<file path="src/rtl/mem_stage.sv">
// -----------------------------------------------------------------------------
// mem_stage
//
// Memory-access stage controller for the 16-bit pipelined processor. Sits
// between EX/MEM and MEM/WB, drives a multi-cycle data memory through a
// request/done handshake, freezes the upstream pipeline while an access is
// outstanding, registers load data for MEM/WB and flags unaligned or
// timed-out accesses with a sticky error.
//
// Ports
//   clk        system clock, rising edge
//   rst        asynchronous reset, active low
//   addr       effective address from EX/MEM
//   wrData     store data from EX/MEM
//   memRead    load in MEM stage
//   memWrite   store in MEM stage (wins when both are set)
//   halt       HALT instruction in MEM stage
//   dmAddr     memory address (combinational copy of addr)
//   dmWrData   memory write data (combinational copy of wrData)
//   dmRd       one-cycle read request strobe
//   dmWr       one-cycle write request strobe
//   dmRdData   memory read data, valid with dmDone
//   dmStall    memory busy, request not accepted while high
//   dmDone     access complete, one-cycle pulse
//   dmDump     one-cycle memory dump request on the first halt
//   memoryOut  registered load data to MEM/WB
//   memStall   freeze PC..EX/MEM and bubble MEM/WB
//   memErr     sticky error: unaligned access or timeout
// -----------------------------------------------------------------------------
module mem_stage #(
    parameter int TIMEOUT = 16
) (
    input  logic        clk,
    input  logic        rst,
    input  logic [15:0] addr,
    input  logic [15:0] wrData,
    input  logic        memRead,
    input  logic        memWrite,
    input  logic        halt,
    output logic [15:0] dmAddr,
    output logic [15:0] dmWrData,
    output logic        dmRd,
    output logic        dmWr,
    input  logic [15:0] dmRdData,
    input  logic        dmStall,
    input  logic        dmDone,
    output logic        dmDump,
    output logic [15:0] memoryOut,
    output logic        memStall,
    output logic        memErr
);

    localparam logic [1:0] S_IDLE = 2'd0;
    localparam logic [1:0] S_WAIT = 2'd1;
    localparam logic [1:0] S_DONE = 2'd2;
    localparam logic [1:0] S_ERR  = 2'd3;

    // Last WAIT count before the access is declared timed out.
    localparam logic [7:0] CNT_LAST = 8'(TIMEOUT - 1);

    logic [1:0] state;
    logic [1:0] state_nxt;
    logic [7:0] cnt;
    logic       is_read;
    logic       halted;

    logic access;
    logic unaligned;
    logic issue;

    assign access    = memRead | memWrite;
    assign unaligned = access & addr[0];
    // A request is launched only from IDLE for an aligned access the memory
    // can accept this cycle.
    assign issue     = (state == S_IDLE) & access & ~addr[0] & ~dmStall;

    assign dmAddr   = addr;
    assign dmWrData = wrData;

    // Mealy decode of strobes and stall; everything is forced low while the
    // block is held in reset so the pipeline is released immediately.
    always_comb begin
        dmRd     = 1'b0;
        dmWr     = 1'b0;
        memStall = 1'b0;
        if (rst) begin
            case (state)
                S_IDLE: begin
                    // Stall on any access, including one that is back-pressured
                    // or about to fault, so the instruction never slips past.
                    memStall = access;
                    if (issue) begin
                        dmWr = memWrite;
                        dmRd = ~memWrite;
                    end
                end
                S_WAIT:  memStall = 1'b1;
                S_DONE:  memStall = 1'b0;
                default: memStall = 1'b1;
            endcase
        end
    end

    always_comb begin
        state_nxt = state;
        case (state)
            S_IDLE: begin
                if (unaligned) begin
                    state_nxt = S_ERR;
                end else if (issue) begin
                    state_nxt = S_WAIT;
                end
            end
            S_WAIT: begin
                // Completion takes priority over a timeout in the same cycle.
                if (dmDone) begin
                    state_nxt = S_DONE;
                end else if (cnt == CNT_LAST) begin
                    state_nxt = S_ERR;
                end
            end
            S_DONE:  state_nxt = S_IDLE;
            default: state_nxt = S_ERR;
        endcase
    end

    always_ff @(posedge clk or negedge rst) begin
        if (!rst) begin
            state     <= S_IDLE;
            cnt       <= 8'd0;
            is_read   <= 1'b0;
            memoryOut <= 16'h0000;
            memErr    <= 1'b0;
            dmDump    <= 1'b0;
            halted    <= 1'b0;
        end else begin
            state  <= state_nxt;
            dmDump <= 1'b0;

            // Remember the kind of access so the completion does not depend on
            // the EX/MEM inputs staying put.
            if (issue) begin
                cnt     <= 8'd0;
                is_read <= ~memWrite;
            end else if (state == S_WAIT) begin
                cnt <= cnt + 8'd1;
            end

            if ((state == S_WAIT) && dmDone && is_read) begin
                memoryOut <= dmRdData;
            end

            if (state_nxt == S_ERR) begin
                memErr <= 1'b1;
            end

            // A halt that arrives with an access waits until the access has
            // completed and the FSM is back in IDLE.
            if ((state == S_IDLE) && halt && !access && !halted) begin
                dmDump <= 1'b1;
                halted <= 1'b1;
            end
        end
    end

endmodule

</file>
<file path="config.mk">
export PLATFORM = asap7
export DESIGN_NAME = mem_stage
export DESIGN_NICKNAME = d
export VERILOG_FILES = /design/src/rtl/mem_stage.sv
export SDC_FILE = /design/constraint.sdc
export NUM_CORES = 1
export LEC_CHECK = 0
export BUFFER_PORTS_ARGS = -buffer_cell BUFx2_ASAP7_75t_R
export CORE_MARGIN = 0.75
export CORE_UTILIZATION = 41
export CORNER = WC
export DETAILED_ROUTE_END_ITERATION = 8
export PLACE_DENSITY_LB_ADDON = 0.2
export SLEW_MARGIN = 20
export SYNTH_ARGS = -nofsm -noshare
export SYNTH_HDL_FRONTEND = slang
export SYNTH_SLANG_ARGS = --single-unit
</file>
<file path="constraint.sdc">
# times in ps, capacitances in fF
create_clock -name clk -period 326 [get_ports clk]
set_input_delay 97.8 -clock clk [delete_from_list [all_inputs] [get_ports clk]]
set_output_delay 97.8 -clock clk [all_outputs]
set_load 5 [all_outputs]
</file>
==> impl_results.md, run 1 <==
- Number of max-cap violations: 0
- Post-route setup slack: -94.0 ps
- R2R Path Start: state[0]
- Fin crit period: between 400 and 500 ps
- Pwr Density: ~15000 nW/µm²
- Total Routing Usage GR: ~7.3%
- Detailed Route WL: around 460 µm
- Initial drt markers: 27
- Setup TNS: -1353 ps
- Relative slew slack: 38.5%
- CTS tree: done
- Skew final: about 5.4 ps
- CORE AREA: 54.7 µm²
- Clock transition at path regs: 40 ps
- Reg2Reg Capture Point: cnt[3]
- H-tree depth: 2
- Flops & latches, synth: 30
- Setup violators final: 41
- Hold_ws: around 53 ps
- CP cell instances: OA21x2, AND3x4, AND3x4, BUFx6f
- Leakage: between 300 and 400 nW
- Later-pin clock latency in the skew report: roughly 70 ps
- FMAX: roughly 2.4 GHz
- Final period utilization: 129%
- Hold Path Depth: 2
- Outcome: complete, but fails checks
- RSZ-0062 raised after global routing: true
- Post-route cell area: around 33 µm²
- Register area share after synthesis: roughly 49%
- CP most frequent cell: AND3x4
- Syn. warnings: 1
- CP max stage cell: DFFASRHQNx1
- IO Port Bufs: 45
- Sink Count: 30
- Slew @ Worst Pin: slightly below 200 ps
- Most common cell after layout, fill and taps aside: BUFx2
- Synth Area per Inst: roughly 0.14 µm²
- Final #Nets: 327
- Fraction of final layout cells sized beyond drive strength 1: a little under three fifths
- Die area: roughly 81 µm²
- GRT overflow: 0
- Io pins: between 100 and 150
- Min-delay src: dmRdData[4]
- Synthesized cell area: 23.2 µm²
- Failing checks: setup timing
- Num CTS Buffers: 5
- DRC violations left: 0
- Filler cell count: roughly 320
- Post-place setup slack: -58.0 ps
- Worst Hold Class: in -> reg
- VDD IR max: 0.00299 V
- Clock tree buffer depth: 2
- Number of library cell types mapped by synthesis: 26
- Most frequent cells in the layout: BUFx2, DFFASRHQNx1, TIEHIx1, INVx1, BUFx3
- Synthesized instance count: about 170
- Via/cell ratio: approximately 5.4
- Drt first pass iters: 2
- Root Driver: BUFx2
- Initial Utilization: a little over two fifths
- Crit path buffers/inverters: 1
- Setup crit start kind: flip-flop
- Hold EP: memoryOut[4]
- Critical Path Sink Type: output pin
- Die Wd: 9.01 µm
- Delay-heaviest family, CP: flip-flops
- Vias in the first global route: between 1500 and 2000
- Worst endpoint required time: approximately 230 ps
- Fin util: 60.4%
- Largest net degree at the start of global routing: 31
- Area grow syn2layout: 42.8%
- WL per Instance: approximately 1.4 µm
- First-pass GRT wire length: between 700 and 800 µm
- Die H: roughly 9 µm
- DP Area: 28.6 µm²
- Slew Limit Fails: 0
- CP max stage delay: 100 ps
- Worst Path Arrival: 322 ps
- Worst r2r path cells: 5
- Critical-path maximum fanout: 2
- FP Rows: 27
- Vias: 1774
- Reg2Reg Setup Slack: -55 ps
- Final Hold Viols: 0
- Crit path kind: reg -> out
- DP Wirelength: approximately 330 µm
- Ant. Diodes: 0
- Final GP Congestion: about 0.53
- Final antenna-violating net count: 0
## where the power goes
part           leakage, nW  switching [W]   total, W  internal, W
Clock                 6.60      0.0000263  0.0000431    0.0000168
Combinational          268       0.000137   0.000291     0.000154
Sequential            76.1      0.0000208   0.000156     0.000135
Total                  351       0.000184   0.000490     0.000306
## metrics by stage
stage,power (W),instances
floorplan,0.000334,200
global placement,0.000379,286
detailed placement,0.000380,286
CTS,0.000470,316
global route,0.000510,326
finish,0.000490,326
## worst register-to-register path, stage delays in order, from the launching register on
cell	delay [ps]
DFFASRHQNx1	115
BUFx3	45
BUFx6f	28
OR5x2	87
XOR2x2	57
AND2x2	28
## layer usage
| metal | vias up | track usage [%] | wire (µm) | share of wire (%) |
|---|---|---|---|---|
| M7 | - | 0 | 0 | 0 |
| M4 | 76 | 3.13 | 49 | 11 |
| M3 | 109 | 14.5 | 215 | 47 |
| M6 | 0 | 0 | 0 | 0 |
| M5 | 0 | 4.70 | 44 | 9.6 |
| M1 | 684 | - | - | - |
| M2 | 905 | 13.6 | 149 | 33 |
## registers in the layout (all words and copies together) (netlist names)
signal     count
is_read        1
halted         1
cnt            8
state          2
memErr         1
dmDump         1
memoryOut     16
## worst max path at each step
stage,cells past startpoint,start,endpoint,slack (ps)
final,4,state[1],dmRd,-94
after global routing,4,state[1],dmRd,-107
after CTS,4,state[1],dmRd,-94
after detailed placement,5,memRead,dmRd,-58
after global placement,5,memRead,dmRd,-55
after floorplan,4,cnt[0],cnt[6],-44
## what timing repair did
action	CTS	global route
hold buffers	0	0
setup endpoints to repair	48	48
setup buffers	21	10
pin swaps	10	7
gates resized for setup	40	9
gates cloned	2	1
## kinds of logic after synthesis
family / synth area share (%)
AND/OR/NAND/NOR: 19.5
buffers and inverters: 16.9
flip-flops: 49.1
AO/OA/AOI/OAI: 12.8
XOR/XNOR: 1.39
other: 0.189
## cells in the mapped netlist
cell type    number  area [µm²]
AND3x1            7       0.612
AND5x1            2       0.233
INVx2             1      0.0583
OR3x1             3       0.262
OR2x2             2       0.175
AND2x2            2       0.175
AND3x2            2       0.204
AND2x4            1       0.146
BUFx4f            1       0.117
AO31x2            1       0.233
AOI21x1           1       0.117
INVx1            25        1.09
OAI21x1           4       0.467
OR4x2             1       0.117
OR5x1             2       0.233
BUFx3             2       0.175
XOR2x2            2       0.321
OR4x1             3       0.306
NOR2x1            2       0.175
DFFASRHQNx1      30        11.4
OR5x2             1       0.131
BUFx2            34        2.48
NAND2x1          20        1.75
OA21x2           20        2.04
AO32x1            1       0.117
TIEHIx1           1      0.0437
## cell type report
| cell class | count | area (µm²) | area share (%) |
|---|---|---|---|
| timing repair buffer | 102 | 8.35 | 25.3 |
| clock buffer | 7 | 0.510 | 1.54 |
| tie | 30 | 1.31 | 3.97 |
| multi-input combinational | 77 | 8.75 | 26.5 |
| tap | 54 | 1.57 | 4.76 |
| inverter | 26 | 1.20 | 3.62 |
| sequential | 30 | 11.4 | 34.4 |
Power figures use the tool's default switching activity.
==> run 2, diff against run 1 <==
--- a/config.mk
+++ b/config.mk
@@ -5,6 +5,7 @@
 export SDC_FILE = /design/constraint.sdc
 export NUM_CORES = 1
 export LEC_CHECK = 0
+export ABC_AREA = 1
 export BUFFER_PORTS_ARGS = -buffer_cell BUFx2_ASAP7_75t_R
 export CORE_MARGIN = 0.75
 export CORE_UTILIZATION = 41
==> impl_results.md, run 2 <==
- Die H: 9.21 µm (+2.1%)
- GR peak layer: M2
- FMAX: 2.44 GHz (+2.5%)
- Relative slew slack: 63.0% (+25 points)
- Die Wd: 9.21 µm (+2.1%)
- VDD IR max: 0.00323 V (+8.0%)
- Clock transition at path regs: 44 ps (+4 ps)
- Setup crit start kind: flip-flop
- Sequential standard cell area: 11.4 µm² (unchanged)
- Fraction of final layout cells sized beyond drive strength 1: 52.3% (-4.7 points)
- Synthesized instance count: 190 (+11%)
- CP max stage cell: DFFASRHQNx1
- Biggest register: memoryOut
- Final antenna-violating net count: 0 (unchanged)
- Flops & latches, synth: 30 (unchanged)
- Clock tree buffer depth: 2 (unchanged)
- Detailed Route WL: 435 µm (-5.0%)
- Via/cell ratio: 5.17 (-5.0%)
- Final Hold Viols: 0 (unchanged)
- GRT overflow: 0 (unchanged)
- M3 Usage GRT: 12.3% (-2.3 points)
- Num CTS Buffers: 5 (unchanged)
- Synth area leaders: DFFASRHQNx1, NAND2x1, BUFx2, OA21x2, INVx1
- Area of the multi-input gates: 9.87 µm² (+13%)
- Later-pin clock latency in the skew report: 73 ps (about the same)
- Skew final: 6.97 ps (+1.61 ps)
- Syn. warnings: 1 (unchanged)
- Vias in the first global route: 1704 (-3.5%)
- CORE AREA: 58.0 µm² (+5.9%)
- Regs by FF count: memoryOut (16), cnt (8), state (2)
- Leakage: 378 nW (+7.5%)
- DP Area: 29.6 µm² (+3.6%)
- CP cell instances: NAND2x1, NOR2x1, AND4x2, BUFx6f
- Filler cell count: 320 (-0.93%)
- Io pins: 108 (unchanged)
- CP Depth: 4 (unchanged)
- Outcome: complete, but fails checks
- Crit path buffers/inverters: 1 (unchanged)
- Worst r2r path cells: 9 (+4)
- Fin crit period: 410 ps (-10.1 ps)
- Worst Path Arrival: 312 ps (-10 ps)
- Slew Limit Fails: 0 (unchanged)
- Ant. Diodes: 0 (unchanged)
- Sink Count: 30 (unchanged)
- Setup violators final: 42 (+2.4%)
- Reg2Reg Capture Point: memoryOut[13]
- Crit path kind: reg -> out
- Pwr Density: 15500 nW/µm² (+4.2%)
- Failing checks: setup timing
- DP Wirelength: 318 µm (-2.6%)
- First-pass GRT wire length: 713 µm (-2.5%)
- Total Routing Usage GR: 6.44% (-0.86 points)
- CP max stage delay: 99 ps (about the same)
- Initial drt markers: 7 (-74%)
- CTS tree: done
- IO Port Bufs: 45 (unchanged)
- DRC violations left: 0 (unchanged)
- Synth Area per Inst: 0.128 µm² (-5.4%)
- Max FFs per register: 16 (unchanged)
- WL per Instance: 1.27 µm (-9.7%)
- RSZ-0062 raised after global routing: true
- Register area share after synthesis: 46.7% (-2.4 points)
- Top post-synthesis cells by count: BUFx2, NAND2x1, INVx1, DFFASRHQNx1, OA21x2
- Synthesized cell area: 24.3 µm² (+5.2%)
- Most common cell after layout, fill and taps aside: BUFx2
- Critical Path Sink Type: output pin
- Critical-path maximum fanout: 4 (+2)
- Hold Buf Count CTS: 0 (unchanged)
- Root Driver: BUFx2
- Worst endpoint required time: 228 ps (about the same)
- Most frequent cells in the layout: BUFx2, INVx1, DFFASRHQNx1, TIEHIx1, BUFx3
- Final period utilization: 126% (-3.1 points)
- Vias: 1774 (unchanged)
- Post-Layout Cell Count: 343 (+5.2%)
- Final GP Congestion: 0.546 (+2.7%)
- FP Rows: 28 (+3.7%)
- Final #Nets: 342 (+4.6%)
- Worst setup path end: dmRd
- Area leader, netlist: DFFASRHQNx1
- R2R Path Start: state[0]
- Reg2Reg Setup Slack: -49 ps (+7 ps)
- Area grow syn2layout: 42.4%
- M2 global-route usage: 12.6% (-1.0 points)
- Placed insts: 304 (+6.3%)
- Number of max-cap violations: 0 (unchanged)
- Post-synth top flop: DFFASRHQNx1
- Post-route cell area: 34.7 µm² (+4.9%)
- Initial Utilization: 42.0% (-0.31 points)
- Largest net degree at the start of global routing: 18 (-42%)
- Post-route setup slack: -83.9 ps (+10.1 ps)
- H-tree depth: 2 (unchanged)
- Die area: 84.8 µm² (+4.3%)
- GRT M4 Usage: 2.62% (-0.51 points)
- Number of library cell types mapped by synthesis: 21 (-19%)
- Slew @ Worst Pin: 118 ps (-78.4 ps)
- Post-place setup slack: -49.2 ps (+8.82 ps)
- Synth top area share: 46.7% (-2.4 points)
- Crit path launch: state[1]
- Ys async rst share: 100% (unchanged)
- Delay-heaviest family, CP: simple AND/OR/NAND/NOR gates
- Worst Hold Class: in -> reg
- Fin util: 59.8% (-0.62 points)
- Drt first pass iters: 3 (+1)
[run 2: layout make-up]
type | count | area share (%)
flip-flops and latches | 30 | 32.8
multi-input cells | 91 | 28.5
repair buffers | 97 | 23.9
well taps | 56 | 4.71
inverters | 32 | 4.12
tie cells | 30 | 3.78
clock buffers | 7 | 2.23
[run 2: worst reg2reg max path, stage delays in order (launching register included)]
cell and delay [ps]:
DFFASRHQNx1 103, BUFx3 41, INVx3 13, BUFx3 27, NAND2x2 20, NOR2x2 22
NAND2x2 28, BUFx6f 44, NAND2x1 20, OA21x2 31
[run 2: cells by family after synthesis]
family	after synthesis	share of synthesized area, %
buffers and inverters	68	17.2
AND/OR/NAND/NOR	61	22.8
AO/OA/AOI/OAI	30	13.1
flip-flops	30	46.7
other	1	0.180
[run 2: timing repair]
action | CTS | global route
resized for setup | 43 | 14
cloned | 2 | 1
endpoints found under the setup margin | 41 | 48
setup buffers | 21 | 8
pin swaps | 15 | 8
[run 2: worst min path at each step]
stage,from,endpoint,slack [ps],cells past startpoint
3_3_place_gp,memErr,memErr,82,1
4_1_cts,dmRdData[14],memoryOut[14],48,2
3_5_place_dp,memErr,memErr,83,1
5_1_grt,dmRdData[5],memoryOut[5],42,2
6_report,dmRdData[4],memoryOut[4],51,2
2_1_floorplan,rst,cnt[0],70,0
[run 2: layer usage]
| layer | wire length [µm] | up-vias |
|---|---|---|
| M4 | 35 | 71 |
| M2 | 153 | 896 |
| M5 | 35 | 12 |
| M3 | 210 | 92 |
| M1 | - | 703 |
| M6 | 1 | 0 |
| M7 | 0 | - |
[run 2: power by group]
group / leakage (nW) / internal, W / switching, W
Clock: 13.2 / 0.0000323 / 0.0000273
Sequential: 76.4 / 0.000139 / 0.0000217
Combinational: 288 / 0.000160 / 0.000155
[run 2: metrics by stage]
stage / total power (W) / hold WS (ps) / setup TNS [ps]
floorplan: 0.000349 / 69.6 / -496
global placement: 0.000394 / 82.3 / -128
detailed placement: 0.000395 / 83.1 / -159
CTS: 0.000511 / 47.5 / -1135
global route: 0.000557 / 42.0 / -1761
finish: 0.000536 / 50.9 / -1185
==> run 3, diff against run 2 <==
--- a/config.mk
+++ b/config.mk
@@ -12,6 +12,7 @@
 export CORNER = WC
 export DETAILED_ROUTE_END_ITERATION = 8
 export PLACE_DENSITY_LB_ADDON = 0.2
+export SKIP_LAST_GASP = 1
 export SLEW_MARGIN = 20
 export SYNTH_ARGS = -nofsm -noshare
 export SYNTH_HDL_FRONTEND = slang
==> constraint.sdc (replaced) <==
# times in ps, capacitances in fF
create_clock -name clk -period 326 [get_ports clk]
set_input_delay 97.8 -clock clk [delete_from_list [all_inputs] [get_ports clk]]
set_output_delay 97.8 -clock clk [all_outputs]
set_load 1 [all_outputs]
==> impl_results.md, run 3 (synthesized netlist as in run 2, its figures left out) <==
- Outcome: complete, but fails checks
- Failing checks: setup timing
- Final #Nets: 348 (+1.8%)
- Final GP Congestion: 0.551 (+0.86%)
- Drt first pass iters: 2 (-1)
- Worst Path Arrival: 315 ps (+2 ps)
- Total Routing Usage GR: 6.58% (+0.14 points)
- Skew final: 7.13 ps (+0.156 ps)
- Ant. Diodes: 0 (unchanged)
- Detailed Route WL: 439 µm (+0.92%)
- Sequential standard cell area: 11.4 µm² (unchanged)
- Pwr Density: 14000 nW/µm² (-9.4%)
- Clock transition at path regs: 45 ps (about the same)
- CTS tree: done
- Max FFs per register: 16 (unchanged)
- Setup TNS: -1555 ps (-370 ps)
- Later-pin clock latency in the skew report: 74 ps (about the same)
- Root Driver: BUFx2
- Fraction of final layout cells sized beyond drive strength 1: 48.8% (-3.5 points)
- H-tree depth: 2 (unchanged)
- Post-route setup slack: -86.3 ps (-2.39 ps)
- CORE AREA: 58.0 µm² (unchanged)
- GRT overflow: 0 (unchanged)
- Critical-path maximum fanout: 3 (-1)
- Slew @ Worst Pin: 149 ps (+31.1 ps)
- Leakage: 365 nW (-3.4%)
- Post-route cell area: 34.1 µm² (-1.5%)
- Most frequent cells in the layout: BUFx2, INVx1, DFFASRHQNx1, TIEHIx1, NAND2x1
- Fin util: 58.9% (-0.91 points)
- Crit path kind: reg -> out
- Clock tree buffer depth: 2 (unchanged)
- Most common cell after layout, fill and taps aside: BUFx2
- VDD IR max: 0.00241 V (-25%)
- Final Hold Viols: 0 (unchanged)
- Slew Limit Fails: 0 (unchanged)
- Hold Buf Count CTS: 0 (unchanged)
- Crit path launch: state[0]
- Setup crit start kind: flip-flop
- Final antenna-violating net count: 0 (unchanged)
- Relative slew slack: 53.3% (-9.7 points)
- Largest net degree at the start of global routing: 23 (+5)
- Worst Hold Class: in -> async
- Regs by FF count: memoryOut (16), cnt (8), state (2)
- Fin crit period: 412 ps (+2.39 ps)
- Number of max-cap violations: 0 (unchanged)
- Sink Count: 30 (unchanged)
- WL per Instance: 1.26 µm (-0.82%)
- Die area: 84.8 µm² (unchanged)
- Area of the multi-input gates: 9.20 µm² (-6.8%)
- Power, Total: 0.000478 W (-11%)
- Num CTS Buffers: 5 (unchanged)
- Worst r2r path cells: 9 (unchanged)
- FP Rows: 28 (unchanged)
- Final period utilization: 126% (+0.73 points)
- Vias: 1823 (+2.8%)
- RSZ-0062 raised after global routing: true
- DP Wirelength: 314 µm (-1.2%)
- R2R Path Start: state[0]
- Initial drt markers: 14 (+7)
- First-pass GRT wire length: 713 µm (unchanged)
- Area grow syn2layout: 40.2%
- Die H: 9.21 µm (unchanged)
- Worst endpoint required time: 228 ps (about the same)
- Die Wd: 9.21 µm (unchanged)
- DRC violations left: 0 (unchanged)
- Biggest register: memoryOut
- FMAX: 2.43 GHz (-0.58%)
- Vias in the first global route: 1718 (+0.82%)
- Critical Path Sink Type: output pin
- Hold_ws: 12.2 ps (-38.7 ps)
- Filler cell count: 348 (+8.8%)
- Initial Utilization: 42.0% (unchanged)
- DP Area: 29.4 µm² (-0.89%)
- Setup violators final: 31 (-26%)
- Io pins: 108 (unchanged)
- IO Port Bufs: 45 (unchanged)
- Via/cell ratio: 5.22 (+1.0%)
[run 3: worst max-delay path: stages, from the launching register on]
cell         delay [ps]
DFFASRHQNx1         104
BUFx3                40
INVx3                12
BUFx6f               24
OA21x2               35
BUFx3                27
[run 3: worst paths after layout]
check / to / slack (ps)
setup reg to reg: cnt[1] / -61
setup / recovery: memStall / -86
min in group clk: memoryOut[14] / 50
hold reg to reg: cnt[3] / 84
hold / removal: cnt[5] / 12
max in group asynchronous: cnt[0] / 189
[run 3: final cells by class]
class / count / share of cell area (%)
sequential: 30 / 33.3
multi-input combinational: 91 / 26.9
timing repair buffer: 103 / 25.1
tap: 56 / 4.78
inverter: 32 / 4.18
tie: 30 / 3.84
clock buffer: 6 / 1.58
clock inverter: 1 / 0.213
[run 3: stage by stage]
stage	cells	setup slack, ps
after global placement	302	-25.9
final	349	-86.3
after global routing	349	-99.1
after floorplan	219	-26.2
after CTS	336	-88.6
after detailed placement	302	-27.7
[run 3: where the power goes]
group	switching (W)	internal (W)	leakage, nW
Clock	0.0000281	0.0000213	9.08
Sequential	0.0000219	0.000139	76.4
Combinational	0.000108	0.000159	279
[run 3: timing repair]
| item | CTS | global route |
|---|---|---|
| setup buffers | 24 | 13 |
| resized for setup | 24 | 19 |
| endpoints found under the setup margin | 45 | 48 |
| cloned | 3 | 0 |
| pin swaps | 8 | 10 |
[run 3: layer usage]
layer  share of wire [%]  routed length [µm]  track usage [%]
M2                    36                 157             13.5
M3                    47                 205             12.4
M4                   9.1                  40             2.28
M5                   8.0                  35             4.19
M6                     0                   0            0.156
M7                     0                   0                0
